$ cat config.mk
export PLATFORM = ihp-sg13g2
export DESIGN_NAME = lib_frame_keep_ctrl_flat
export DESIGN_NICKNAME = d
export VERILOG_FILES = /design/src/rtl/lib_frame_keep_ctrl_if.sv /design/src/rtl/lib_frame_keep_ctrl.sv /design/src/flat_wrapper.sv
export SDC_FILE = /design/constraint.sdc
export NUM_CORES = 1
export LEC_CHECK = 0
export ABC_AREA = 1
export BUFFER_PORTS_ARGS = -buffer_cell sg13g2_buf_2
export CAP_MARGIN = 20
export CORE_ASPECT_RATIO = 1.25
export CORE_MARGIN = 24
export CORE_UTILIZATION = 30
export CTS_CLUSTER_SIZE = 8
export DETAILED_ROUTE_END_ITERATION = 10
export PLACE_DENSITY_LB_ADDON = 0.1
export SYNTH_ARGS = -nofsm -noshare
export SYNTH_HDL_FRONTEND = slang
export SYNTH_SLANG_ARGS = --single-unit
$ cat constraint.sdc
create_clock -name clk -period 2.2 [get_ports clk]
set_input_delay 0.66 -clock clk [delete_from_list [all_inputs] [get_ports clk]]
set_output_delay 0.66 -clock clk [all_outputs]
set_load 0.03 [all_outputs]
$ cat src/rtl/lib_frame_keep_ctrl_if.sv
// Command and beat channels of the frame keep controller.
// Valid/ready: a transfer happens on a rising edge where vld & rdy are both high; once raised, vld and its payload hold until that transfer.
interface lib_frame_keep_ctrl_if #(
    parameter int BYTE_W = 8,
    parameter int LEN_W  = 16
);
    logic              cmd_vld;
    logic              cmd_rdy;
    logic [LEN_W-1:0]  cmd_len;
    logic              beat_vld;
    logic              beat_rdy;
    logic              beat_sop;
    logic              beat_eop;
    logic [BYTE_W-1:0] beat_keep;

    modport master (
        output cmd_vld, cmd_len, beat_rdy,
        input  cmd_rdy, beat_vld, beat_sop, beat_eop, beat_keep
    );

    modport slave (
        input  cmd_vld, cmd_len, beat_rdy,
        output cmd_rdy, beat_vld, beat_sop, beat_eop, beat_keep
    );
endinterface

$ cat src/rtl/lib_frame_keep_ctrl.sv
// Frame sequencer: turns one frame-length command into SOP/EOP-marked beats,
// full keep on every beat except the last, whose keep comes from the residual byte count.
module lib_frame_keep_ctrl #(
    parameter int BYTE_W = 8,
    parameter int LEN_W  = 16
) (
    input  logic                  clk,
    input  logic                  rst,
    lib_frame_keep_ctrl_if.slave  bus,
    output logic                  busy,
    output logic                  err_zero_len
);
    localparam int REM_W = $clog2(BYTE_W);
    localparam int CNT_W = LEN_W - REM_W + 1;

    typedef enum logic {
        IDLE = 1'b0,
        RUN  = 1'b1
    } state_t;

    state_t            state_q, state_d;
    logic [CNT_W-1:0]  cnt_q, cnt_d;
    logic [REM_W-1:0]  rem_q, rem_d;
    logic              sop_q, sop_d;
    logic              err_q, err_d;

    logic [LEN_W-1:0]  len_m1;
    logic [CNT_W-1:0]  load_cnt;
    logic [REM_W-1:0]  load_rem;
    logic              len_nz;
    logic              run;
    logic              last;
    logic              beat_hs;
    logic              cmd_hs;
    logic              load;
    logic [BYTE_W-1:0] keep;

    assign run      = (state_q == RUN);
    assign last     = run && (cnt_q == CNT_W'(1));
    assign len_nz   = |bus.cmd_len;
    // Only used when len_nz, so the wrap at zero never reaches a register.
    assign len_m1   = bus.cmd_len - LEN_W'(1);
    assign load_cnt = CNT_W'(len_m1 >> REM_W) + CNT_W'(1);
    assign load_rem = len_m1[REM_W-1:0];

    assign beat_hs  = run & bus.beat_rdy;
    // Accepting during the EOP transfer lets the next frame start with no bubble.
    assign bus.cmd_rdy = !run | (last & bus.beat_rdy);
    assign cmd_hs   = bus.cmd_vld & bus.cmd_rdy;
    assign load     = cmd_hs & len_nz;

    always_comb begin
        keep = '0;
        if (run) begin
            for (int i = 0; i < BYTE_W; i++) begin
                keep[i] = !last || (REM_W'(i) <= rem_q);
            end
        end
    end

    assign bus.beat_vld  = run;
    assign bus.beat_sop  = run & sop_q;
    assign bus.beat_eop  = last;
    assign bus.beat_keep = keep;
    assign busy          = run;
    assign err_zero_len  = err_q;

    always_comb begin
        state_d = state_q;
        cnt_d   = cnt_q;
        rem_d   = rem_q;
        sop_d   = sop_q;
        err_d   = cmd_hs & !len_nz;
        case (state_q)
            IDLE: begin
                if (load) begin
                    state_d = RUN;
                    cnt_d   = load_cnt;
                    rem_d   = load_rem;
                    sop_d   = 1'b1;
                end
            end
            RUN: begin
                if (beat_hs) begin
                    sop_d = 1'b0;
                    cnt_d = cnt_q - CNT_W'(1);
                    if (last) begin
                        if (load) begin
                            cnt_d = load_cnt;
                            rem_d = load_rem;
                            sop_d = 1'b1;
                        end else begin
                            state_d = IDLE;
                        end
                    end
                end
            end
            default: state_d = IDLE;
        endcase
    end

    always_ff @(posedge clk) begin
        if (rst) begin
            state_q <= IDLE;
            cnt_q   <= '0;
            rem_q   <= '0;
            sop_q   <= 1'b0;
            err_q   <= 1'b0;
        end else begin
            state_q <= state_d;
            cnt_q   <= cnt_d;
            rem_q   <= rem_d;
            sop_q   <= sop_d;
            err_q   <= err_d;
        end
    end
endmodule

$ cat src/flat_wrapper.sv
// flat-port wrapper written by rule: the top's interface ports become plain ports
module lib_frame_keep_ctrl_flat 
#(
    parameter int BYTE_W = 8,
    parameter int LEN_W  = 16
)
  (clk, rst, busy, err_zero_len, bus_cmd_vld, bus_cmd_len, bus_beat_rdy, bus_cmd_rdy, bus_beat_vld, bus_beat_sop, bus_beat_eop, bus_beat_keep);
  lib_frame_keep_ctrl_if #(.BYTE_W(BYTE_W), .LEN_W(LEN_W)) bus_i ();
  input  logic clk;
  input  logic rst;
  output logic busy;
  output logic err_zero_len;
  input wire logic [$bits(bus_i.cmd_vld)-1:0] bus_cmd_vld;
  input wire logic [$bits(bus_i.cmd_len)-1:0] bus_cmd_len;
  input wire logic [$bits(bus_i.beat_rdy)-1:0] bus_beat_rdy;
  output wire logic [$bits(bus_i.cmd_rdy)-1:0] bus_cmd_rdy;
  output wire logic [$bits(bus_i.beat_vld)-1:0] bus_beat_vld;
  output wire logic [$bits(bus_i.beat_sop)-1:0] bus_beat_sop;
  output wire logic [$bits(bus_i.beat_eop)-1:0] bus_beat_eop;
  output wire logic [$bits(bus_i.beat_keep)-1:0] bus_beat_keep;
  assign bus_i.cmd_vld = bus_cmd_vld;
  assign bus_i.cmd_len = bus_cmd_len;
  assign bus_i.beat_rdy = bus_beat_rdy;
  assign bus_cmd_rdy = bus_i.cmd_rdy;
  assign bus_beat_vld = bus_i.beat_vld;
  assign bus_beat_sop = bus_i.beat_sop;
  assign bus_beat_eop = bus_i.beat_eop;
  assign bus_beat_keep = bus_i.beat_keep;
  lib_frame_keep_ctrl #(.BYTE_W(BYTE_W), .LEN_W(LEN_W)) u_core (.clk(clk), .rst(rst), .bus(bus_i), .busy(busy), .err_zero_len(err_zero_len));
endmodule
; ---- Yosys cells after proc, flatten, opt, wreduce, memory -nomap -nowiden
; Cells that the tools add are included.
[word_totals]
ff_bits = 20
inputBits = 20
[op_classes]
n_lt_le_gt_ge = 7
reduce_logical = 14
eq_ne = 4
mux = 18
bitwise_logic = 8
addsub = 3
[op_table]
columns = operator, n
row1 = 14-bit 2-to-1 mux, 4
row2 = 14-bit case mux with 2 select lines, 1
row3 = 16-bit OR reduction, 1
row4 = 16-bit by 1-bit subtractor with 16-bit output (second input constant), 1
row5 = 13-bit by 1-bit adder with 14-bit output (second input constant), 1
row6 = 14-bit by 1-bit == test with 1-bit output (second input constant), 1
row7 = 14-bit by 1-bit subtractor with 14-bit output (second input constant), 1
row8 = 3-bit less-or-equal comparator (first input constant), 4
row9 = 3-bit 2-to-1 mux, 3
row10 = 8-bit 2-to-1 mux, 1
row11 = 1-bit logical OR, 7
row12 = 1-bit bitwise AND, 6
row13 = 2-bit by 3-bit less-or-equal comparator with 1-bit output (first input constant), 2
row14 = 1-bit 2-to-1 mux, 6
row15 = 3-bit case mux with 2 select lines, 1
row16 = 2-bit inequality test (second input constant), 2
row17 = 1-bit case mux with 2 select lines, 2
row18 = 2-bit AND reduction, 2
row19 = 1-bit by 3-bit less-or-equal comparator with 1-bit output (first input constant), 1
row20 = 1-bit zero test, 3
row21 = 2-bit by 1-bit inequality test with 1-bit output (second input constant), 1
row22 = 1-bit logical AND, 1
row23 = 1-bit inverter, 1
row24 = 1-bit OR, 1

; ---- Logic depth before layout (Yosys ltp)
; Gate-level depths: netlist of the first run.
[depth]
depth_word = 10
mapped_depth = 17
mapped_depth_nobuf = 17

; ---- Worst setup path after synthesis of the first run
; Ideal clock, no wire load.
[synth_timing]
path_kind = register -> output
startpoint = register u_core.state_q (netlist: u_core.bus.beat_vld)
endpoint = output port bus_beat_keep[1]
stages_incl_launch_ff = 6
required_time_ps = 1540
path_buffers = 0
arrival_ps = 1643
slack_ps = -103
path_cell_list = dfrbpq_1 -> nand4_1 -> nor4_2 -> a21oi_1 -> a21o_1 -> a21o_1
[synth_via]
elab_chain_len = 4
[synth_rtl]
columns = element, line
row1 = start: declaration, lib_frame_keep_ctrl.sv:21  ; state_t state_q, state_d;
row2 = start signal: assignment, lib_frame_keep_ctrl.sv:110  ; state_q <= state_d;
row3 = 1-bit logical AND, lib_frame_keep_ctrl.sv:39  ; assign last = run && (cnt_q == CNT_W'(1));
row4 = named net bus_beat_eop, flat_wrapper.sv:19  ; output wire logic [$bits(bus_i.beat_eop)-1:0] bus_beat_eop;
row5 = 1-bit zero test, --
row6 = 1-bit logical OR, lib_frame_keep_ctrl.sv:56  ; keep[i] = !last || (REM_W'(i) <= rem_q);
row7 = 8-bit 2-to-1 mux, lib_frame_keep_ctrl.sv:54  ; if (run) begin
row8 = end: declaration, flat_wrapper.sv:20  ; output wire logic [$bits(bus_i.beat_keep)-1:0] bus_beat_keep;
; The timed path passes the listed nets, and every way through them passes these cells.

; ---- Final worst setup path of the first run
[layout_timing]
startpoint = register u_core.cnt_q[0]
endpoint = output port bus_beat_keep[1]
[layout_via]
elab_chain_len = 5
[layout_rtl]
columns = element, line
row1 = start: declaration, lib_frame_keep_ctrl.sv:22  ; logic [CNT_W-1:0] cnt_q, cnt_d;
row2 = start signal: assignment, lib_frame_keep_ctrl.sv:111  ; cnt_q <= cnt_d;
row3 = 14-bit by 1-bit == test with 1-bit output, lib_frame_keep_ctrl.sv:39
row4 = 1-bit logical AND, lib_frame_keep_ctrl.sv:39
row5 = 1-bit zero test, --
row6 = 1-bit logical OR, lib_frame_keep_ctrl.sv:56
row7 = 8-bit 2-to-1 mux, lib_frame_keep_ctrl.sv:54
; Every way passes these cells.

==> results of run 1 <==
layout by cell type, fill, tap and decap left out, drive strengths merged, types with 4 or more instances in the layout:
master / n
inv: 42
xnor2: 12
nor3: 15
nand2: 54
a21oi: 22
buf: 94
nand4: 5
o21ai: 18
nand3: 18
nor2: 41
dfrbpq: 20
tiehi: 20
nand2b: 4
per-layer routing:
layer / part of all wire / vias to the layer above / wire, µm / track usage
Metal2: 0.59 / 720 / 4030 / 0.112
Metal3: 0.41 / 5 / 2830 / 0.0672
Metal5: 0 / - / 0 / 0
Metal1: - / 1074 / - / -
Metal4: 0.0020 / 0 / 14 / 0
power breakdown:
part / switching (mW) / internal, mW / total, mW
registers: 0.0231 / 0.548 / 0.571
logic: 0.190 / 0.121 / 0.311
clock network: 0.0830 / 0.0836 / 0.167
path summary, 6_finish.rpt:
kind	startpoint	endpoint	slack (ns)
setup reg to reg	u_core.cnt_q[1]	u_core.cnt_q[13]	0.38
setup / recovery	u_core.cnt_q[0]	bus_beat_keep[1]	0.17
hold / removal	u_core.sop_q	u_core.sop_q	0.31
hold reg to reg	u_core.sop_q	u_core.sop_q	0.31
cell type report:
type | instances | share of cell area
Clock buffer | 5 | 0.0180
Inverter | 42 | 0.0618
Multi-Input combinational cell | 201 | 0.456
Sequential cell | 20 | 0.244
Timing Repair Buffer | 89 | 0.184
Tie cell | 20 | 0.0361
cell families after synthesis:
| group | share of synthesized area |
|---|---|
| compound gates | 0.126 |
| xor+xnor | 0.0598 |
| buf+inv | 0.110 |
| flops | 0.311 |
| other cells | 0.00230 |
| simple gates | 0.391 |
worst max-delay path: stages (launching register included):
cell      delay, ns
dfrbpq_2       0.21
inv_1          0.05
nor2_1         0.10
nand3_1        0.12
nor4_2         0.15
buf_2          0.13
a21oi_2        0.08
a21o_1         0.12
a21o_1         0.11
buf_2          0.11
repair_timing:
action	CTS	global route
resized for setup	0	3
pin swaps	1	4
setup buffers	0	5
setup endpoints to repair	1	6
flip-flops by register name, indices dropped and copies added (netlist names):
signal               cells
u_core.cnt_q            14
u_core.rem_q             3
u_core.err_zero_len      1
u_core.bus.beat_vld      1
u_core.sop_q             1
through the flow:
step	hold slack, ns	instance area [µm²]
floorplan	0.271	3300
global placement	0.291	3900
detailed placement	0.297	3900
CTS	0.310	3980
global route	0.328	4020
finish	0.305	4020
==> impl_metrics.toml, run 1 <==
[logic_synthesis]
ys_top_cells_by_area = "dfrbpq_1 31%, nand2_1 11%, nor2_1 8.7%, inv_1 6.4%, a21oi_1 6.3%"
synth_seq_area_share = 0.311
yosys_warnings = 1
ys.flop_type = "dfrbpq_1"
synth_top_area_frac = 0.311
syn_area_um2 = 3160
yosys-top-cells-count = "48 x nand2_1, 38 x nor2_1, 37 x inv_1"
syn-instance-count = 271
syn_area_per_cell_um2 = 11.6
ys_ff_latch = 20
yosysTopAreaCell = "dfrbpq_1"
post_synth_num_cell_types = 30
synth_most_common_cell = "nand2_1"

[detailed_routing]
ant_nets = 0
wirelength_um = 6870
drc = 0
wl_per_cell_um = 18.2
first_pass_iters = 4
viasPerCell = 4.77
drt_iter0_markers = 82
vias = 1799

[timing]
drv_slew = 0
drv_fanout = 0
max_slew_margin = 0.925
worst_pin_slew_ns = 0.187
postLayoutSetupSlackWorst_ns = 0.173
setup_violations = 0
fin_skew_ns = 0.00694
finalHoldViolCount = 0
fin_crit_sh = 0.921
clock.fmax_ghz = 0.493
fin_setup_tns_ns = 0
period_minus_slack_ns = 2.03

[global_routing]
grt_max_degree = 9
gr-usage-all-layers = 0.0435
grt-ovfl-total = 0
grt_pass1_vias = 1936
antenna_found_initial = 0
grt_pass1_wl_um = 11100

[finish]
final_cells = 377
seq_area_um2 = 982
drive_gt1_frac = 0.178
nNetsFinal = 399
area_growth_pct = 27.5
final_core_util = 0.400
multiInputGateArea_um2 = 1830
insertedDiodeCount = 0
fillers = 717

[pwr]
p_leak_nw = 380
power_density_nw_per_um2 = 261
ir_drop_uv = 1870
power.total_mw = 1.05

[cts]
cts_tree = "built"
hold_buffers = 0
clockRootBuffer = "buf_4"
path_clk_slew_ns = 0.05
htree_num_levels = 2
numCtsBuffers = 5
cts_sinks = 20
insertion_delay_ns = 0.19
cts_buffer_depth = 2

[floorplan]
start_util = 0.314
core_um2 = 10100
ioPinCount = 34
die_area_um2 = 22700
nWellTaps = 0
chipHeight_um = 163
die_w_um = 140
rows = 29

[placement]
io_buffers = 33
dp_hpwl_um = 5940
place_congestion = 0.490
dp_cells = 367
place_ws_ns = -0.109

[job]
cap_violations = 0

[worst_setup_path]
path_class = "flip-flop to primary output"
end_kind = "primary output"
arrival_ns = 1.37
cp_max_fo = 5
start_kind = "flip-flop"
cp_data_required_time_ns = 1.54
worst_r2r_path_depth = 15

[min_path]
min_path_type = "flip-flop to flip-flop"
holdPathStages = 2

[run_status]
status = "complete, no violations"
No activity file was read; power rests on OpenSTA's default activity.
==> inputs of run 2 (changes only) <==
--- a/config.mk
+++ b/config.mk
@@ -14,6 +14,7 @@
 export CTS_CLUSTER_SIZE = 8
 export DETAILED_ROUTE_END_ITERATION = 10
 export PLACE_DENSITY_LB_ADDON = 0.1
+export REMOVE_ABC_BUFFERS = 1
 export SYNTH_ARGS = -nofsm -noshare
 export SYNTH_HDL_FRONTEND = slang
 export SYNTH_SLANG_ARGS = --single-unit
==> run 2 against run 1 <==
- clock-buffer cell count unchanged
- total power increased by 4.1%
- non-clock buffer count increased by 6
- worst setup slack got worse by 0.089 ns
- routed wire length up 6.5%
- final cell count is 1.6% higher
- clock skew down 0.0013 ns
- critical path type is now primary input to flip-flop
- largest cell class unchanged
==> impl_metrics.toml, run 2 (synthesized netlist as in run 1, its figures left out) <==
[global_routing]
grt_pass1_wl_um = 11800
grt_pass1_vias = 1976
gr-usage-all-layers = 0.0463
grt-ovfl-total = 0
grt_max_degree = 9
antenna_found_initial = 0

[timing]
clock.fmax_ghz = 0.473
worst_pin_slew_ns = 0.210
period_minus_slack_ns = 2.12
fin_crit_sh = 0.961
setup_violations = 0
drv_fanout = 0
hold_slack_ns = 0.307
fin_skew_ns = 0.00566
rsz0062_at_grt = "yes"
postLayoutSetupSlackWorst_ns = 0.0847
drv_slew = 0
max_slew_margin = 0.916
finalHoldViolCount = 0

[worst_setup_path]
path_buf_inv = 5
cp_data_required_time_ns = 2.28
cp_max_fo = 7
crit_family = "simple AND/OR/NAND/NOR gates"
end_kind = "flip-flop"
cpPeakStageDelay_ns = 0.15
crit_start = "bus_cmd_len[0]"
arrival_ns = 2.20
r2r_start = "u_core.cnt_q[1]"
start_kind = "primary input"
path_cells = "buf_16 > nor2_2 > nand3_1 > nor3_2 > buf_2 > nand4_1 > nor3_2 > nand3_1 > nand2b_1 > nand2_2 > inv_4 > nand2_2 > nand2_2 > inv_4 > buf_8 > nor2_2 > nor3_2 > nor2_1"
slowest_stage = "nand3_1"
path_class = "primary input to flip-flop"

[detailed_routing]
metal2_length_um = 4310
wl_per_cell_um = 19.1
vias = 1891
ant_nets = 0
drt_iter0_markers = 67
wl_metal3_um = 2920
drc = 0
wirelength_um = 7320
viasPerCell = 4.94
wl_metal4_um = 83
first_pass_iters = 4

[pwr]
p_leak_nw = 373
power_density_nw_per_um2 = 258
ir_drop_uv = 1870

[cts]
path_clk_slew_ns = 0.04
cts_sinks = 20
hold_buffers = 0
cts_tree = "built"
clockRootBuffer = "buf_4"
htree_num_levels = 2
insertion_delay_ns = 0.19
numCtsBuffers = 5
cts_buffer_depth = 2

[placement]
dpl_cell_area_um2 = 3910
place_congestion = 0.480
io_buffers = 33
dp_hpwl_um = 6070
place_ws_ns = -0.0977

[finish]
top_register = "u_core.cnt_q"
layout_commonest_cell = "buf_1"
drive_gt1_frac = 0.193
multiInputGateArea_um2 = 1880
insertedDiodeCount = 0
final_area_um2 = 4230
largestRegisters = "u_core.cnt_q x14, u_core.rem_q x3"
area_growth_pct = 34.2
fillers = 700
final_cell_mix = "55 x buf_1, 47 x nand2_1, 37 x inv_1, 34 x nor2_1, 32 x buf_2"
nNetsFinal = 405
seq_area_um2 = 980
largest_register_ff_count = 14

[floorplan]
chipHeight_um = 163
ioPinCount = 34
rows = 29
die_w_um = 140
die_area_um2 = 22700
core_um2 = 10100
nWellTaps = 0
start_util = 0.314

[run_status]
status = "complete, no violations"

[min_path]
hold_start = "u_core.sop_q"
min_path_type = "flip-flop to flip-flop"

[job]
cap_violations = 0
==> run 2: changes by cell type in the layout (fill, tap and decap cells not counted), moves of 2 or more <==
cell,change
buf_16,+2
nor2_2,+3
nor3_2,+5
buf_8,+4
nor3_1,-5
buf_2,-4
nor2_1,-3
buf_1,+5
==> run 2: cell type report <==
class                      instances  area share
tie                               20      0.0343
multi-input combinational        201       0.443
inverter                          42      0.0587
clock buffer                       5      0.0171
sequential                        20       0.231
timing repair buffer              95       0.216
==> run 2: worst register-to-register path: stages, from the launching register on <==
cell and delay, ns:
dfrbpq_1 0.21, inv_1 0.06, nand3_1 0.16, nor2_2 0.10, nand3_1 0.14, nor2_1 0.13
nand3_1 0.13, nand3b_1 0.20, nor2_1 0.11, nand2_1 0.13, o21ai_1 0.11, a21oi_1 0.05
nand2_1 0.04, nand2_1 0.05, nor2_1 0.06, nor2_1 0.03
==> run 2: worst paths after layout <==
check / to / slack, ns / cells after the start
min: u_core.sop_q / 0.31 / 2
max: u_core.cnt_q[1] / 0.08 / 18
min reg2reg: u_core.sop_q / 0.31 / 2
max reg2reg: u_core.cnt_q[13] / 0.38 / 15
==> run 2: where the power goes <==
part	internal [mW]	switching [mW]
combinational	0.146	0.200
clock	0.0838	0.0913
sequential	0.547	0.0231
==> run 2: metal layers <==
| layer | vias to the layer above | share of wire | global-route usage |
|---|---|---|---|
| Metal2 | 787 | 0.59 | 0.123 |
| Metal5 | - | 0 | 0 |
| Metal4 | 0 | 0.011 | 0 |
| Metal1 | 1088 | - | - |
| Metal3 | 16 | 0.40 | 0.0690 |
==> run 2: timing repair <==
item	CTS	global route
setup buffers	0	9
resized for setup	0	22
hold endpoints to repair	0	0
setup endpoints to repair	0	12
==> run 2: through the flow <==
step	power, mW	setup TNS (ns)	cells	util
floorplan	0.764	-0.764	283	-
CTS	1.07	0	374	0.397
finish	1.09	0	383	0.421
global placement	0.887	-1.00	369	0.389
global route	1.16	-0.358	383	0.421
detailed placement	0.888	-0.956	369	0.389
==> inputs of run 3 (changes only) <==
==> constraint.sdc (replaced) <==
create_clock -name clk -period 2.6 [get_ports clk]
set_input_delay 0.78 -clock clk [delete_from_list [all_inputs] [get_ports clk]]
set_output_delay 0.78 -clock clk [all_outputs]
set_load 0.03 [all_outputs]
==> run 3 against run 2 <==
- worst setup slack gained 0.21 ns
- clock-buffer cell count did not move
- die area is the same
- first-iteration DRC count fell by 12%
- clock power is 17% lower
==> impl_metrics.toml, run 3 (synthesized netlist as in run 1, its figures left out) <==
[detailed_routing]
first_pass_iters = 4
wl_per_cell_um = 21.0
ant_nets = 0
drc = 0
wl_metal3_um = 2900
wirelength_um = 7000
viasPerCell = 5.26
metal2_length_um = 3980
wl_metal4_um = 122
drt_iter0_markers = 59
vias = 1756

[global_routing]
gr-usage-all-layers = 0.0445
antenna_found_initial = 0
grt_pass1_vias = 1803
grt-ovfl-total = 0
grt_max_degree = 9
grt_pass1_wl_um = 11200

[finish]
final_cell_mix = "48 x nand2_1, 38 x nor2_1, 37 x inv_1, 34 x buf_2, 22 x a21oi_1"
seq_area_um2 = 980
drive_gt1_frac = 0.174
largestRegisters = "u_core.cnt_q x14, u_core.rem_q x3"
fillers = 722
final_cells = 334
top_register = "u_core.cnt_q"
insertedDiodeCount = 0
nNetsFinal = 356
area_growth_pct = 16.1
layout_commonest_cell = "nand2_1"
multiInputGateArea_um2 = 1820
final_area_um2 = 3660
largest_register_ff_count = 14
final_core_util = 0.365

[timing]
worst_pin_slew_ns = 0.277
fin_setup_tns_ns = 0
hold_slack_ns = 0.307
period_minus_slack_ns = 2.31
drv_fanout = 0
drv_slew = 0
finalHoldViolCount = 0
setup_violations = 0
clock.fmax_ghz = 0.434
fin_skew_ns = 0.00269
fin_crit_sh = 0.887
postLayoutSetupSlackWorst_ns = 0.295
rsz0062_at_grt = "no"
max_slew_margin = 0.889

[pwr]
power_density_nw_per_um2 = 237
p_leak_nw = 400
power.total_uw = 869
ir_drop_uv = 3660

[worst_setup_path]
crit_start = "u_core.cnt_q[0]"
path_class = "flip-flop to primary output"
reg2reg_to = "u_core.cnt_q[12]"
start_kind = "flip-flop"
end_kind = "primary output"
crit_end = "bus_beat_keep[1]"
worst_r2r_path_depth = 15
cp_data_required_time_ns = 1.82
rrSetupSlack_ns = 0.65
arrival_ns = 1.53
cp_max_fo = 5
r2r_start = "u_core.cnt_q[0]"

[cts]
cts_tree = "built"
hold_buffers = 0
clockRootBuffer = "buf_4"
cts_setup_buffers = 0
path_clk_slew_ns = 0.04
post_cts_resized = 0
numCtsBuffers = 5
cts_buffer_depth = 2
insertion_delay_ns = 0.19
cts_sinks = 20
htree_num_levels = 2

[min_path]
min_path_type = "flip-flop to flip-flop"
hold_start = "u_core.sop_q"
holdPathStages = 2

[floorplan]
chipHeight_um = 163
die_w_um = 140
start_util = 0.314
ioPinCount = 34
core_um2 = 10100
rows = 29
die_area_um2 = 22700
nWellTaps = 0

[run_status]
status = "complete, no violations"

[placement]
place_congestion = 0.480
dp_hpwl_um = 5870
dpl_cell_area_um2 = 3590
place_ws_ns = 0.118
io_buffers = 33
dp_cells = 329

[job]
cap_violations = 0
[run 3: cell types whose count changed in the layout (fill, tap and decap cells not counted), sizes merged]
| cell | before | now |
|---|---|---|
| buf | 100 | 51 |
[run 3: routing by layer]
| metal | vias up | part of all wire | GRT usage |
|---|---|---|---|
| Metal5 | - | 0 | 0 |
| Metal4 | 0 | 0.017 | 0.00164 |
| Metal3 | 20 | 0.41 | 0.0676 |
| Metal2 | 747 | 0.57 | 0.114 |
| Metal1 | 989 | - | - |
[run 3: cell type report]
cell class | count | area share
inverter | 42 | 0.0679
clock buffer | 5 | 0.0198
sequential | 20 | 0.267
timing repair buffer | 46 | 0.108
tie | 20 | 0.0396
multi-input combinational | 201 | 0.497
[run 3: critical path, cell delays in order (launching register included)]
cell and delay (ns):
dfrbpq_1 0.23, inv_1 0.06, nor2_1 0.10, nand3_1 0.12, nor4_2 0.29, a21oi_1 0.17, a21o_1 0.15, a21o_1 0.10
buf_2 0.11
[run 3: worst min path at each step]
| stage | endpoint | slack, ns |
|---|---|---|
| after global placement | u_core.sop_q | 0.29 |
| after floorplan | u_core.sop_q | 0.27 |
| after global routing | u_core.sop_q | 0.34 |
| after detailed placement | u_core.sop_q | 0.30 |
| after CTS | u_core.sop_q | 0.32 |
| final | u_core.sop_q | 0.31 |
[run 3: power breakdown]
part | total (mW) | switching [mW] | internal (mW)
Sequential | 0.485 | 0.0220 | 0.463
Clock | 0.145 | 0.0740 | 0.0708
Combinational | 0.239 | 0.155 | 0.0840
Total | 0.869 | 0.251 | 0.618
